==> config.mk <==
export PLATFORM = ihp-sg13g2
export DESIGN_NAME = mul_share_ctrl
export DESIGN_NICKNAME = d
export VERILOG_FILES = /design/src/rtl/mul_pkg.sv /design/src/rtl/array_mult_core.sv /design/src/rtl/mul_share_ctrl.sv
export SDC_FILE = /design/constraint.sdc
export NUM_CORES = 1
export LEC_CHECK = 0
export BUFFER_PORTS_ARGS = -buffer_cell sg13g2_buf_4
export CELL_PAD_IN_SITES_DETAIL_PLACEMENT = 1
export CELL_PAD_IN_SITES_GLOBAL_PLACEMENT = 1
export CORE_MARGIN = 24
export CORE_UTILIZATION = 51
export DETAILED_ROUTE_END_ITERATION = 8
export HOLD_SLACK_MARGIN = 0.02
export PLACE_DENSITY_LB_ADDON = 0.1
export SLEW_MARGIN = 20
export SYNTH_ARGS = -nofsm -noshare
export SYNTH_HDL_FRONTEND = slang
export SYNTH_SLANG_ARGS = --single-unit
export TNS_END_PERCENT = 50
==> constraint.sdc <==
create_clock -name clk -period 8 [get_ports clk]
set_input_delay 1.6 -clock clk [delete_from_list [all_inputs] [get_ports clk]]
set_output_delay 1.6 -clock clk [all_outputs]
set_load 0.05 [all_outputs]
==> src/rtl/mul_pkg.sv <==
// Shared types and defaults for the arbitrated multiplier front end.
// Also holds the round-robin pick rule used by the issue stage.
package mul_pkg;

  localparam int N_DEF     = 8;
  localparam int CNT_W_DEF = 16;
  localparam int STAGES    = 2;

  typedef logic tag_t;

  localparam tag_t TAG_REQ0 = 1'b0;
  localparam tag_t TAG_REQ1 = 1'b1;
  localparam tag_t LAST_RST = TAG_REQ1;

  // Tie goes to whichever requester was not granted last.
  function automatic tag_t rr_pick(input logic v0, input logic v1, input tag_t last);
    tag_t pick;
    if (v0 && v1) begin
      pick = ~last;
    end else if (v1) begin
      pick = TAG_REQ1;
    end else begin
      pick = TAG_REQ0;
    end
    return pick;
  endfunction

endpackage

==> src/rtl/array_mult_core.sv <==
// Purely combinational unsigned N x N array multiplier (full 2N-bit product).
module array_mult_core #(
  parameter int N = 8
) (
  input  logic [N-1:0]   a,
  input  logic [N-1:0]   b,
  output logic [2*N-1:0] m
);

  // Sum of shifted partial products, one row per multiplier bit.
  always_comb begin
    m = {(2*N){1'b0}};
    for (int i = 0; i < N; i++) begin
      if (b[i]) begin
        m = m + ({{N{1'b0}}, a} << i);
      end else begin
        m = m + {(2*N){1'b0}};
      end
    end
  end

endmodule

==> src/rtl/mul_share_ctrl.sv <==
// Two-requester round-robin front end around one shared array multiplier.
// Issue register -> array -> product register; product returned to its issuer.
module mul_share_ctrl
  import mul_pkg::*;
#(
  parameter int N     = N_DEF,
  parameter int CNT_W = CNT_W_DEF
) (
  input  logic             clk,
  input  logic             rst,
  input  logic             req0_valid,
  input  logic [N-1:0]     req0_a,
  input  logic [N-1:0]     req0_b,
  output logic             req0_ready,
  input  logic             req1_valid,
  input  logic [N-1:0]     req1_a,
  input  logic [N-1:0]     req1_b,
  output logic             req1_ready,
  output logic             resp0_valid,
  output logic [2*N-1:0]   resp0_m,
  output logic             resp1_valid,
  output logic [2*N-1:0]   resp1_m,
  output logic             busy,
  output logic [CNT_W-1:0] ops_done
);

  logic             gnt_vld_s;
  tag_t             gnt_tag_s;
  logic [N-1:0]     gnt_a_s;
  logic [N-1:0]     gnt_b_s;
  logic [2*N-1:0]   mul_m_s;

  tag_t             last_r;
  logic             s1_vld_r;
  tag_t             s1_tag_r;
  logic [N-1:0]     s1_a_r;
  logic [N-1:0]     s1_b_r;
  logic             s2_vld_r;
  logic             resp0_vld_r;
  logic             resp1_vld_r;
  logic [2*N-1:0]   s2_m_r;
  logic [CNT_W-1:0] ops_r;

  // Grant selection and operand mux; nothing is granted while reset is held.
  always_comb begin
    gnt_vld_s = 1'b0;
    gnt_tag_s = TAG_REQ0;
    if (rst) begin
      gnt_vld_s = 1'b0;
    end else begin
      gnt_vld_s = req0_valid | req1_valid;
      gnt_tag_s = rr_pick(req0_valid, req1_valid, last_r);
    end
    if (gnt_tag_s == TAG_REQ1) begin
      gnt_a_s = req1_a;
      gnt_b_s = req1_b;
    end else begin
      gnt_a_s = req0_a;
      gnt_b_s = req0_b;
    end
  end

  assign req0_ready = gnt_vld_s && (gnt_tag_s == TAG_REQ0);
  assign req1_ready = gnt_vld_s && (gnt_tag_s == TAG_REQ1);

  array_mult_core #(.N(N)) u_core (
    .a (s1_a_r),
    .b (s1_b_r),
    .m (mul_m_s)
  );

  // Issue stage, product stage, fairness pointer and completion counter.
  always_ff @(posedge clk or posedge rst) begin
    if (rst) begin
      last_r      <= LAST_RST;
      s1_vld_r    <= 1'b0;
      s1_tag_r    <= TAG_REQ0;
      s1_a_r      <= {N{1'b0}};
      s1_b_r      <= {N{1'b0}};
      s2_vld_r    <= 1'b0;
      resp0_vld_r <= 1'b0;
      resp1_vld_r <= 1'b0;
      s2_m_r      <= {(2*N){1'b0}};
      ops_r       <= {CNT_W{1'b0}};
    end else begin
      if (gnt_vld_s) begin
        last_r   <= gnt_tag_s;
        s1_tag_r <= gnt_tag_s;
        s1_a_r   <= gnt_a_s;
        s1_b_r   <= gnt_b_s;
      end
      s1_vld_r    <= gnt_vld_s;
      s2_vld_r    <= s1_vld_r;
      resp0_vld_r <= s1_vld_r && (s1_tag_r == TAG_REQ0);
      resp1_vld_r <= s1_vld_r && (s1_tag_r == TAG_REQ1);
      s2_m_r      <= mul_m_s;
      if (s2_vld_r) begin
        ops_r <= ops_r + {{(CNT_W-1){1'b0}}, 1'b1};
      end
    end
  end

  assign resp0_valid = resp0_vld_r;
  assign resp1_valid = resp1_vld_r;
  assign resp0_m     = s2_m_r;
  assign resp1_m     = s2_m_r;
  assign busy        = s1_vld_r | s2_vld_r;
  assign ops_done    = ops_r;

endmodule

-- Word level (Yosys, flattened, before mapping)
Cells that the tools add are included.
- $add $sub $neg: 8
- multiply operators: 0
- div/mod/pow operators: 0
- magnitude comparators: 0
- equal/unequal tests: 0
- shift-type cells: 0
- multiplexer cells: 14
- bitwise operators: 5
- reduce and logical (&&, ||, !) cells: 5
- operators with widths (operator ; number):
    $mux 16 ; 7
    $mux 8 ; 3
    $add 16x1->16 const B ; 1
    $add 16x10->16 ; 1
    $add 16x11->16 ; 1
    $add 16x12->16 ; 1
    $add 16x13->16 ; 1
    $add 16x14->16 ; 1
    $add 16x15->16 ; 1
    $add 16x9->16 ; 1
    $logic_and 1x1->1 ; 5
    $mux 1 ; 4
    $not 1->1 ; 3
    $or 1x1->1 ; 2
- bits in registers: 54
- latch bits: 0
- RAM bits: 0
- ROM bits: 0
- input bits: 36
- output and inout port bits: 53
- word-level logic and storage cells: 42
- memories kept: 0

-- Depth between registers and ports, before layout
Gate-level depths: netlist (run 1).
- depth after elaboration: 15
- depth in mapped cells: 36
- depth with buffers taken out: 26

-- Cells and area by module
From an unflattened synthesis (run 1), not the netlist that was laid out.
- cell total of the unflattened synthesis: 1166
- area total of the unflattened synthesis: 13835.1 µm²
- modules (own cells, without submodules) (module ; instances ; cells an instance ; area each (µm²) ; sequential area each (µm²)):
    array_mult_core ; 1 ; 986 ; 10021.8 ; 0.0
    mul_share_ctrl ; 1 ; 180 ; 3813.3 ; 2645.4

-- Least setup slack after synthesis (run 1)
No wires, ideal clock.
- path kind: in2out
- start: input rst
- end: output req1_ready
- data arrival time: 3147 ps
- data required time: 6400 ps
- slack: 3253 ps
- stages on the path: 4
- buffers on the path: 2
- cell sequence: inv_1 > and3_1 > buf_1 > buf_1
- longest elaborated chain between the ends: 2
- elaborated cells on any way between the ends: 3
- those cells by class: mux (2); reduce/logical (1)
- RTL lines (item ; line ; RTL):
    start: declaration ; mul_share_ctrl.sv:10 ; input logic rst,
    $mux 1 ; mul_share_ctrl.sv:48 ; if (rst) begin
    $logic_and 1x1->1 (*) ; mul_share_ctrl.sv:64 ; assign req1_ready = gnt_vld_s && (gnt_tag_s == TAG_REQ1);
    end: declaration ; mul_share_ctrl.sv:18 ; output logic req1_ready,
Every way passes the cells marked *; elsewhere a longest branch is shown, timed or not.

-- Worst setup path in the final report (run 1)
- start: register s1_a_r[3]
- end: register s2_m_r[13] (netlist: resp0_m[13])
- longest elaborated chain between the ends: 15
- RTL lines (item ; line ; RTL):
    start: declaration ; mul_share_ctrl.sv:36 ; logic [N-1:0] s1_a_r;
    start signal: assignment ; mul_share_ctrl.sv:78 ; s1_a_r <= {N{1'b0}};
    start signal: assignment ; mul_share_ctrl.sv:89 ; s1_a_r <= gnt_a_s;
    $mux 8 ; array_mult_core.sv:14 ; if (b[i]) begin
    $add 16x9->16 ; array_mult_core.sv:15 ; m = m + ({{N{1'b0}}, a} << i);
    $mux 16 ; array_mult_core.sv:14 ;
    $add 16x10->16 ; array_mult_core.sv:15 ;
    $mux 16 ; array_mult_core.sv:14 ;
    $add 16x11->16 ; array_mult_core.sv:15 ;
    $mux 16 ; array_mult_core.sv:14 ;
    $add 16x12->16 ; array_mult_core.sv:15 ;
    $mux 16 ; array_mult_core.sv:14 ;
    $add 16x13->16 ; array_mult_core.sv:15 ;
    $mux 16 ; array_mult_core.sv:14 ;
    $add 16x14->16 ; array_mult_core.sv:15 ;
    $mux 16 ; array_mult_core.sv:14 ;
    $add 16x15->16 ; array_mult_core.sv:15 ;
    $mux 16 (*) ; array_mult_core.sv:14 ;
    named net mul_m_s[13] ; mul_share_ctrl.sv:31 ; logic [2*N-1:0] mul_m_s;
    end signal: assignment ; mul_share_ctrl.sv:83 ; s2_m_r <= {(2*N){1'b0}};
    end signal: assignment ; mul_share_ctrl.sv:96 ; s2_m_r <= mul_m_s;
    end: declaration ; mul_share_ctrl.sv:41 ; logic [2*N-1:0] s2_m_r;
The timed path passes the listed nets; every way through them passes the cells marked *.
A chain may end at the register's enable or synchronous reset.

==> impl_metrics.ini, run 1 <==
[run_status]
status = completed

[grt]
grt-ovfl-total = 0
grt_max_degree = 9
antenna_found_initial = 0
grt_pass1_wl_mm = 54.82
grt_usage = 0.1015
grt_pass1_vias = 8281

[floorplanning]
nWellTaps = 0
start_util = 0.5224
design.die.area_um2 = 44180
rows = 42
ioPinCount = 89
core_um2 = 25680
die_h_um = 210.2
die_w_um = 210.2

[route]
wl_mm = 34.40
drt_pass1_iterations = 4
wl_per_cell_um = 29.51
antenna_left = 0
avgViaCountPerCell = 7.063
route.detailed.drc = 0
via_count = 8235
drt-initial-drc-count = 558

[cts]
cts_root_buf = buf_8
tritoncts = built
clk_latency_ps = 180
clock-sinks = 54
cts_setup_buffers = 0
numCtsBuffers = 9
htreeDepth = 3
cts.hold.buffers_added = 0
clock_path_buffers = 2
ctsResizeCount = 0
cts.clk_slew.worst_paths_ps = 40

[placement]
dp_slack_ps = 2393
gp_congestion = 0.5787
portBuffers = 88
placed_area_um2 = 14070
hpwl_mm = 28.33

[critical_path]
worstSetupPathType = reg -> reg
cpMostUsedCell = mux2_1
critPathRequiredTime_ps = 8060
cp_max_fo = 8
max_stage_delay_ps = 320
crit_start = s1_a_r[3]
reg2reg_from = s1_a_r[3]
rrSetupSlack_ps = 2290
rr_worst_depth = 29
start_kind = flip-flop
end_kind = flip-flop
cp.arrival_ps = 5770
slowest_stage = nand4_1
endpoint = resp0_m[13]
worstReg2RegEnd = resp0_m[13]

[min_path]
min_path_type = reg -> reg

[synth]
avgSynthCellArea_um2 = 12.12
synth_comb_area_leader = simple AND/OR/NAND/NOR gates
synth_compound_area_frac = 0.2234
synthXorXnorAreaFrac = 0.05951
synth_cells = 1107
yosysWarnings = 1
synthesis.nets = 1143
yosysUniqueCellTypes = 39
synth_seq_cells = 54
yosys.area_share.simple = 0.3747
synth_area_um2 = 13420
synth-seq-area-share = 0.1972
synth_mux_area_frac = 0.03246

[sta]
max_freq_mhz = 175.1
fin_crit_ps = 5712
tns_ps = 0
hold_violations = 0
finalSetupViolations = 0
rsz0062_at_grt = false
max-slew-margin-rel = 0.7845
worst_pin_slew_ps = 540.3
drv_fanout = 0
slew_violations = 0
postLayoutSetupSlackWorst_ps = 2288
fin_crit_sh = 0.7140
skew_ps = 8.957

[power_and_ir_drop]
p_leak_uw = 0.6537
p_sw_uw = 952.1
comb_power_share = 0.671
power_density_nw_per_um2 = 138.5
p_int_uw = 1027
swShare = 0.4808
power.share.clock = 0.079
power_frac_seq = 0.250
peakVddDrop_v = 0.001915

[cells_and_area]
layout-drive-gt1-share = 0.1166
finalNetCount = 1202
mostFrequentLayoutCell = nand2_1
layout_common_cells = nand2_1 (115), buf_1 (101), o21ai_1 (93)
fin_util = 0.5566
area_growth_pct = 6.546
fill_cells = 1956
fin_area_um2 = 14290
num_antenna_cells = 0

[flow_run]
cap_violations = 0
[logic make-up (layout without fill, tap and decap cells)]
logic type	count (synthesis)	after routing
simple gates	528	528
compound gates	277	277
buf+inv	169	228
xor+xnor	55	55
flops	54	54
mux	24	24
[power by group through the flow]
stage          sequential (uW)  combinational (uW)  clock, uW
2_1_floorplan              559                1010          0
3_3_place_gp               497                1290          0
3_5_place_dp               499                1310          0
4_1_cts                    496                1320        157
5_1_grt                    501                1450        165
6_report                   495                1330        156
[synth_stat cells]
library cell  count  area (um^2)
nor2b_1           7        63.50
a21oi_2           7        101.6
xnor2_1          44        638.7
dfrbpq_1         54         2645
buf_4            22        319.3
nor2_1           92        667.7
nand4_1          48        522.5
or3_1             7        88.91
a22oi_1          30        325.5
mux2_1           24        435.5
or4_2             1        16.33
a21o_2            2        29.03
or2_1            14        127.0
nor3_1           31        281.2
a221oi_1         42        609.6
nor4_1           33        359.3
nand2b_2          1        14.52
nor2b_2           1        12.70
buf_8             8        188.7
inv_2             3        21.77
buf_2            23        208.7
o21ai_1          93        843.7
nor2_2            4        43.55
nand3b_1         11        139.7
nand2_1         115        834.6
buf_1            88        638.7
inv_1            25        136.1
nor3_2            7        114.3
a21oi_1          61        553.4
nand2_2           5        54.43
and4_1           17        246.8
xor2_1           11        159.7
and3_1           11        139.7
nand2b_1         11        99.79
or4_1            15        217.7
nand3_1          68        616.9
nor4_2            8        174.2
and2_1           21        190.5
a21o_1           42        533.4
[flip-flops by register name (all words and copies together), names as in the netlist]
name	flops
resp1_valid	1
resp0_valid	1
ops_done	16
s1_tag_r	1
resp0_m	16
last_r	1
s1_a_r	8
s1_vld_r	1
s1_b_r	8
s2_vld_r	1
[layer usage]
| metal | GRT usage | up-vias | routed length, um |
|---|---|---|---|
| Metal1 | - | 4140 | - |
| Metal2 | 0.2539 | 3928 | 17820 |
| Metal3 | 0.1595 | 164 | 15590 |
| Metal4 | 0.002757 | 3 | 989 |
| Metal5 | 0 | - | 8 |
[worst min path at each step]
stage	from	end	slack [ps]	depth (start not counted)
after floorplan	s1_vld_r	s2_vld_r	210	0
after global placement	s1_vld_r	s2_vld_r	230	0
after detailed placement	s1_vld_r	s2_vld_r	230	0
after CTS	s1_vld_r	s2_vld_r	240	0
after global routing	s1_vld_r	s2_vld_r	250	0
final	s1_vld_r	s2_vld_r	240	0
[metrics by stage]
step | std cells | power (uW) | hold slack, ps
after floorplan | 1107 | 1565 | 207.1
after global placement | 1155 | 1783 | 231.1
after detailed placement | 1155 | 1812 | 231.2
after CTS | 1166 | 1972 | 239.9
after global routing | 1166 | 2113 | 248.3
final | 1166 | 1980 | 236.9
[critical path, delay by kind of cell, from the launching register on]
family / cells / cell delay (ps)
buf+inv: 3 / 510
flops: 1 / 190
simple gates: 7 / 1270
xor+xnor: 4 / 750
mux: 4 / 760
compound gates: 11 / 2090
[layout make-up]
type                    instances  area, um^2  share of cell area
clock buffers                   9       212.3             0.01485
clock inverters                 2       10.89           0.0007616
inverters                      28       157.9             0.01104
multi-input cells             884        9257              0.6476
flip-flops and latches         54        2645              0.1851
repair buffers                189        2010              0.1406
Note: power is estimated with default switching activity, not from simulation.
==> run 2, diff against run 1 <==
--- a/config.mk
+++ b/config.mk
@@ -9,7 +9,7 @@
 export CELL_PAD_IN_SITES_DETAIL_PLACEMENT = 1
 export CELL_PAD_IN_SITES_GLOBAL_PLACEMENT = 1
 export CORE_MARGIN = 24
-export CORE_UTILIZATION = 51
+export CORE_UTILIZATION = 47
 export DETAILED_ROUTE_END_ITERATION = 8
 export HOLD_SLACK_MARGIN = 0.02
 export PLACE_DENSITY_LB_ADDON = 0.1
==> constraint.sdc (replaced) <==
create_clock -name clk -period 5.75 [get_ports clk]
set_input_delay 1.15 -clock clk [delete_from_list [all_inputs] [get_ports clk]]
set_output_delay 1.15 -clock clk [all_outputs]
set_load 0.05 [all_outputs]
==> run 2 against run 1 <==
Non-clock buffer count grew 37; via count rose by 2.6%; critical endpoint unchanged; sequential power rose by 40%; first-iteration DRC count is 12% higher; clock power grew 40%; cell count is 3.2% higher; setup slack got worse by 1900 ps; hold slack about the same; die area up 6.5%; fmax increased by 6.4%.
==> impl_metrics.ini, run 2 (synthesis results as in run 1) <==
[floorplanning]
core_um2 = 28020
die_w_um = 217.0
ioPinCount = 89
die_h_um = 217.0
start_util = 0.4788
nWellTaps = 0
design.die.area_um2 = 47070
rows = 44

[critical_path]
crit_start = s1_b_r[1]
start_kind = flip-flop
max_stage_delay_ps = 280
critPathRequiredTime_ps = 5820
cp.arrival_ps = 5430
crit_buf_inv = 7
cpMostUsedCell = buf_1
end_kind = flip-flop
cp_max_fo = 8
worstSetupPathType = reg -> reg
crit_family = compound AO/OA/AOI/OAI gates
reg2reg_from = s1_b_r[1]
slowest_stage = dfrbpq_1

[min_path]
min-delay-start = s1_vld_r
min_path_type = reg -> reg

[cts]
clock-sinks = 54
clk_latency_ps = 180
tritoncts = built
numCtsBuffers = 9
cts.clk_slew.worst_paths_ps = 40
clock_path_buffers = 2
cts.hold.buffers_added = 0
cts_root_buf = buf_8
htreeDepth = 3

[route]
metal4_wirelength_um = 829
drt-initial-drc-count = 625
antenna_left = 0
dr_wl_metal3_mm = 16.94
via_count = 8445
metal2_length_mm = 17.80
wl_mm = 35.57
route.detailed.drc = 0
avgViaCountPerCell = 7.020
wl_per_cell_um = 29.56
drt_pass1_iterations = 4

[grt]
grt_usage = 0.09762
grt_pass1_vias = 8614
grt_pass1_wl_mm = 55.99
grt_max_degree = 9
grt-ovfl-total = 0
antenna_found_initial = 0

[sta]
slew_violations = 0
max_freq_mhz = 186.4
tns_ps = 0
hold_violations = 0
skew_ps = 7.567
max-slew-margin-rel = 0.7871
drv_fanout = 0
fin_crit_sh = 0.9332
worst_pin_slew_ps = 533.8
finalSetupViolations = 0
fin_crit_ps = 5366

[power_and_ir_drop]
peakVddDrop_v = 0.005492
p_leak_uw = 0.7834
power_density_nw_per_um2 = 193.0

[placement]
gp_congestion = 0.5805
portBuffers = 88
dpl.cell_count = 1169
hpwl_mm = 28.73

[cells_and_area]
num_antenna_cells = 0
area_growth_pct = 9.278
fin_cells = 1203
finalNetCount = 1239
seqCellArea_um2 = 2647
multi_input_area_um2 = 9297
layout-drive-gt1-share = 0.1280
layout_common_cells = buf_1 (126), nand2_1 (115), o21ai_1 (93)
fill_cells = 2098
mostFrequentLayoutCell = buf_1

[flow_run]
cap_violations = 0

[run_status]
status = completed
==> run 2: cell types whose count changed in the layout (fill, tap and decap cells not counted), moves of 2 or more <==
cell / before / now
buf_1: 101 / 126
buf_2: 0 / 9
buf_8: 9 / 11
nor4_1: 33 / 30
nor4_2: 8 / 11
==> run 2: final cells by class <==
cell class,count,share of cell area
clock buffers,9,0.01448
clock inverters,2,0.0007426
inverters,28,0.01077
multi-input cells,884,0.6342
flip-flops and latches,54,0.1806
repair buffers,226,0.1593
==> run 2: repair_timing <==
| item | 4_1_cts | 5_1_grt |
|---|---|---|
| endpoints found under the setup margin | 0 | 4 |
| resized for setup | 0 | 6 |
| setup buffers | 0 | 23 |
==> run 2: final timing paths <==
kind                                      to  slack [ps]  depth (start not counted)
worst max-delay path             resp0_m[13]         380                         33
worst min-delay path                s2_vld_r         240                          0
worst max register to register   resp0_m[13]         380                         33
worst min register to register      s2_vld_r         240                          0
max in group asynchronous        ops_done[3]        3670                          5
min in group asynchronous       ops_done[14]        1310                          2
==> run 2: per-layer routing <==
metal	up-vias	global-route usage	part of all wire
Metal1	4212	-	-
Metal2	4075	0.2336	0.50
Metal3	158	0.1632	0.48
Metal4	0	0.0009268	0.023
Metal5	-	0	0
==> run 2: through the flow <==
| stage | util | cell area (um^2) | hold WS, ps | setup WS [ps] | power (uW) |
|---|---|---|---|---|---|
| after floorplan | - | 13420 | 207.1 | 1330 | 2177 |
| after global placement | 0.5063 | 14190 | 226.3 | 418.6 | 2518 |
| after detailed placement | 0.5063 | 14190 | 218.1 | 171.7 | 2554 |
| after CTS | 0.5143 | 14410 | 238.8 | 154.0 | 2780 |
| after global routing | 0.5232 | 14660 | 248.4 | -49.57 | 3026 |
| final | 0.5232 | 14660 | 237.2 | 383.9 | 2830 |
==> run 2: report_power, final <==
part / internal (uW) / switching [uW]
combinational: 720 / 1200
sequential: 638 / 55.1
clock: 117 / 101
==> run 3, diff against run 2 <==
--- a/config.mk
+++ b/config.mk
@@ -5,15 +5,15 @@
 export SDC_FILE = /design/constraint.sdc
 export NUM_CORES = 1
 export LEC_CHECK = 0
-export BUFFER_PORTS_ARGS = -buffer_cell sg13g2_buf_4
+export BUFFER_PORTS_ARGS = -buffer_cell sg13g2_buf_2
 export CELL_PAD_IN_SITES_DETAIL_PLACEMENT = 1
 export CELL_PAD_IN_SITES_GLOBAL_PLACEMENT = 1
 export CORE_MARGIN = 24
 export CORE_UTILIZATION = 47
 export DETAILED_ROUTE_END_ITERATION = 8
 export HOLD_SLACK_MARGIN = 0.02
-export PLACE_DENSITY_LB_ADDON = 0.1
-export SLEW_MARGIN = 20
+export PLACE_DENSITY_LB_ADDON = 0.3
+export SLEW_MARGIN = 10
 export SYNTH_ARGS = -nofsm -noshare
 export SYNTH_HDL_FRONTEND = slang
 export SYNTH_SLANG_ARGS = --single-unit
==> run 3 against run 2 <==
Sequential share of layout area is 0.70 points higher; first-iteration DRC count is 13% lower; count of clock-buffer cells in the layout unchanged; clock skew about the same; setup slack better by 43 ps; hold slack got worse by 6.9 ps; final area is 3.8% lower; fmax up 0.80%; combinational power fell by 3%; critical path type unchanged.
==> impl_metrics.ini, run 3 (synthesis results as in run 1) <==
[run_status]
status = completed

[cts]
clock_path_buffers = 2
tritoncts = built
clock-sinks = 54
numCtsBuffers = 9
clk_latency_ps = 180
htreeDepth = 3
cts.hold.buffers_added = 0
cts_root_buf = buf_8
cts.clk_slew.worst_paths_ps = 30

[placement]
portBuffers = 88
hpwl_mm = 28.02
gp_congestion = 0.5948

[floorplanning]
die_h_um = 217.0
rows = 44
nWellTaps = 0
design.die.area_um2 = 47070
die_w_um = 217.0
core_um2 = 28020
ioPinCount = 89
start_util = 0.4788

[critical_path]
slowest_stage = dfrbpq_1
start_kind = flip-flop
cp_max_fo = 7
cpMostUsedCell = buf_1
critPathRequiredTime_ps = 5810
end_kind = flip-flop
cp.arrival_ps = 5380
worstSetupPathType = reg -> reg
max_stage_delay_ps = 260

[route]
drt-initial-drc-count = 545
drt_pass1_iterations = 5
avgViaCountPerCell = 7.062
route.detailed.drc = 0
wl_per_cell_um = 29.13
antenna_left = 0
wl_mm = 34.87
via_count = 8453

[power_and_ir_drop]
p_sw_uw = 1336
p_int_uw = 1421
p_leak_uw = 0.7942
comb_power_share = 0.674
power.share.clock = 0.078
peakVddDrop_v = 0.005371
power_density_nw_per_um2 = 195.5
power_frac_seq = 0.249
swShare = 0.4843

[sta]
skew_ps = 7.505
max-slew-margin-rel = 0.8114
max_freq_mhz = 187.9
tns_ps = 0
drv_fanout = 0
fin_crit_sh = 0.9258
worst_pin_slew_ps = 472.9
hold_violations = 0
fin_crit_ps = 5323
slew_violations = 0
rsz0062_at_grt = false
holdWs_ps = 230.4
finalSetupViolations = 0

[grt]
grt-ovfl-total = 0
grt_max_degree = 9
grt_pass1_vias = 8279
grt_usage = 0.09418
grt_pass1_wl_mm = 54.38
antenna_found_initial = 0

[cells_and_area]
layout-drive-gt1-share = 0.1261
area_growth_pct = 5.139
finalNetCount = 1233
fill_cells = 2164
num_antenna_cells = 0
layout_common_cells = buf_1 (121), nand2_1 (115), buf_2 (98)
mostFrequentLayoutCell = buf_1

[flow_run]
cap_violations = 0

[min_path]
min_path_type = reg -> reg
==> run 3: repair_timing <==
item,CTS,global route
endpoints found under the setup margin,0,4
resized for setup,0,4
setup buffers,0,28
==> run 3: layout make-up <==
type | count | area (um^2) | area share
clock buffers | 9 | 212.3 | 0.01505
clock inverters | 2 | 10.89 | 0.0007718
inverters | 28 | 157.9 | 0.01119
multi-input cells | 884 | 9297 | 0.6591
flip-flops and latches | 54 | 2645 | 0.1875
repair buffers | 220 | 1782 | 0.1263
==> run 3: per-layer routing <==
layer,wire [um],GRT usage
Metal2,18080,0.2383
Metal3,15640,0.1482
Metal4,1154,0
Metal5,0,0
==> run 3: power groups by stage <==
stage | Sequential [uW] | Combinational [uW] | Clock [uW]
after floorplan | 778 | 1400 | 0
after global placement | 689 | 1730 | 0
after detailed placement | 691 | 1770 | 0
after CTS | 687 | 1780 | 218
after global routing | 695 | 2020 | 231
final | 686 | 1860 | 214
==> run 3: worst paths after layout <==
kind / start / to / slack, ps / cells after the start
min in group asynchronous: rst / ops_done[11] / 1300 / 2
min: s1_vld_r / s2_vld_r / 230 / 0
min reg2reg: s1_vld_r / s2_vld_r / 230 / 0
max: s1_a_r[2] / resp0_m[13] / 430 / 32
max in group asynchronous: rst / ops_done[5] / 3490 / 6
max reg2reg: s1_a_r[2] / resp0_m[13] / 430 / 32
==> run 3: critical path, delay by kind of cell, from the launching register on <==
| family | cells | cell delay [ps] |
|---|---|---|
| AO/OA/AOI/OAI | 10 | 1600 |
| XOR/XNOR | 2 | 200 |
| buffers and inverters | 6 | 840 |
| flip-flops | 1 | 260 |
| multiplexers | 3 | 620 |
| AND/OR/NAND/NOR | 11 | 1670 |
==> run 3: through the flow <==
step	instance area (um^2)	std cells	utilization	power (uW)	setup slack (ps)
after floorplan	13420	1107	-	2177	1330
after detailed placement	13620	1158	0.4859	2465	184.0
after CTS	13840	1169	0.4938	2687	164.9
after global placement	13620	1158	0.4859	2424	344.0
after global routing	14110	1197	0.5034	2948	6.517
final	14110	1197	0.5034	2758	426.6
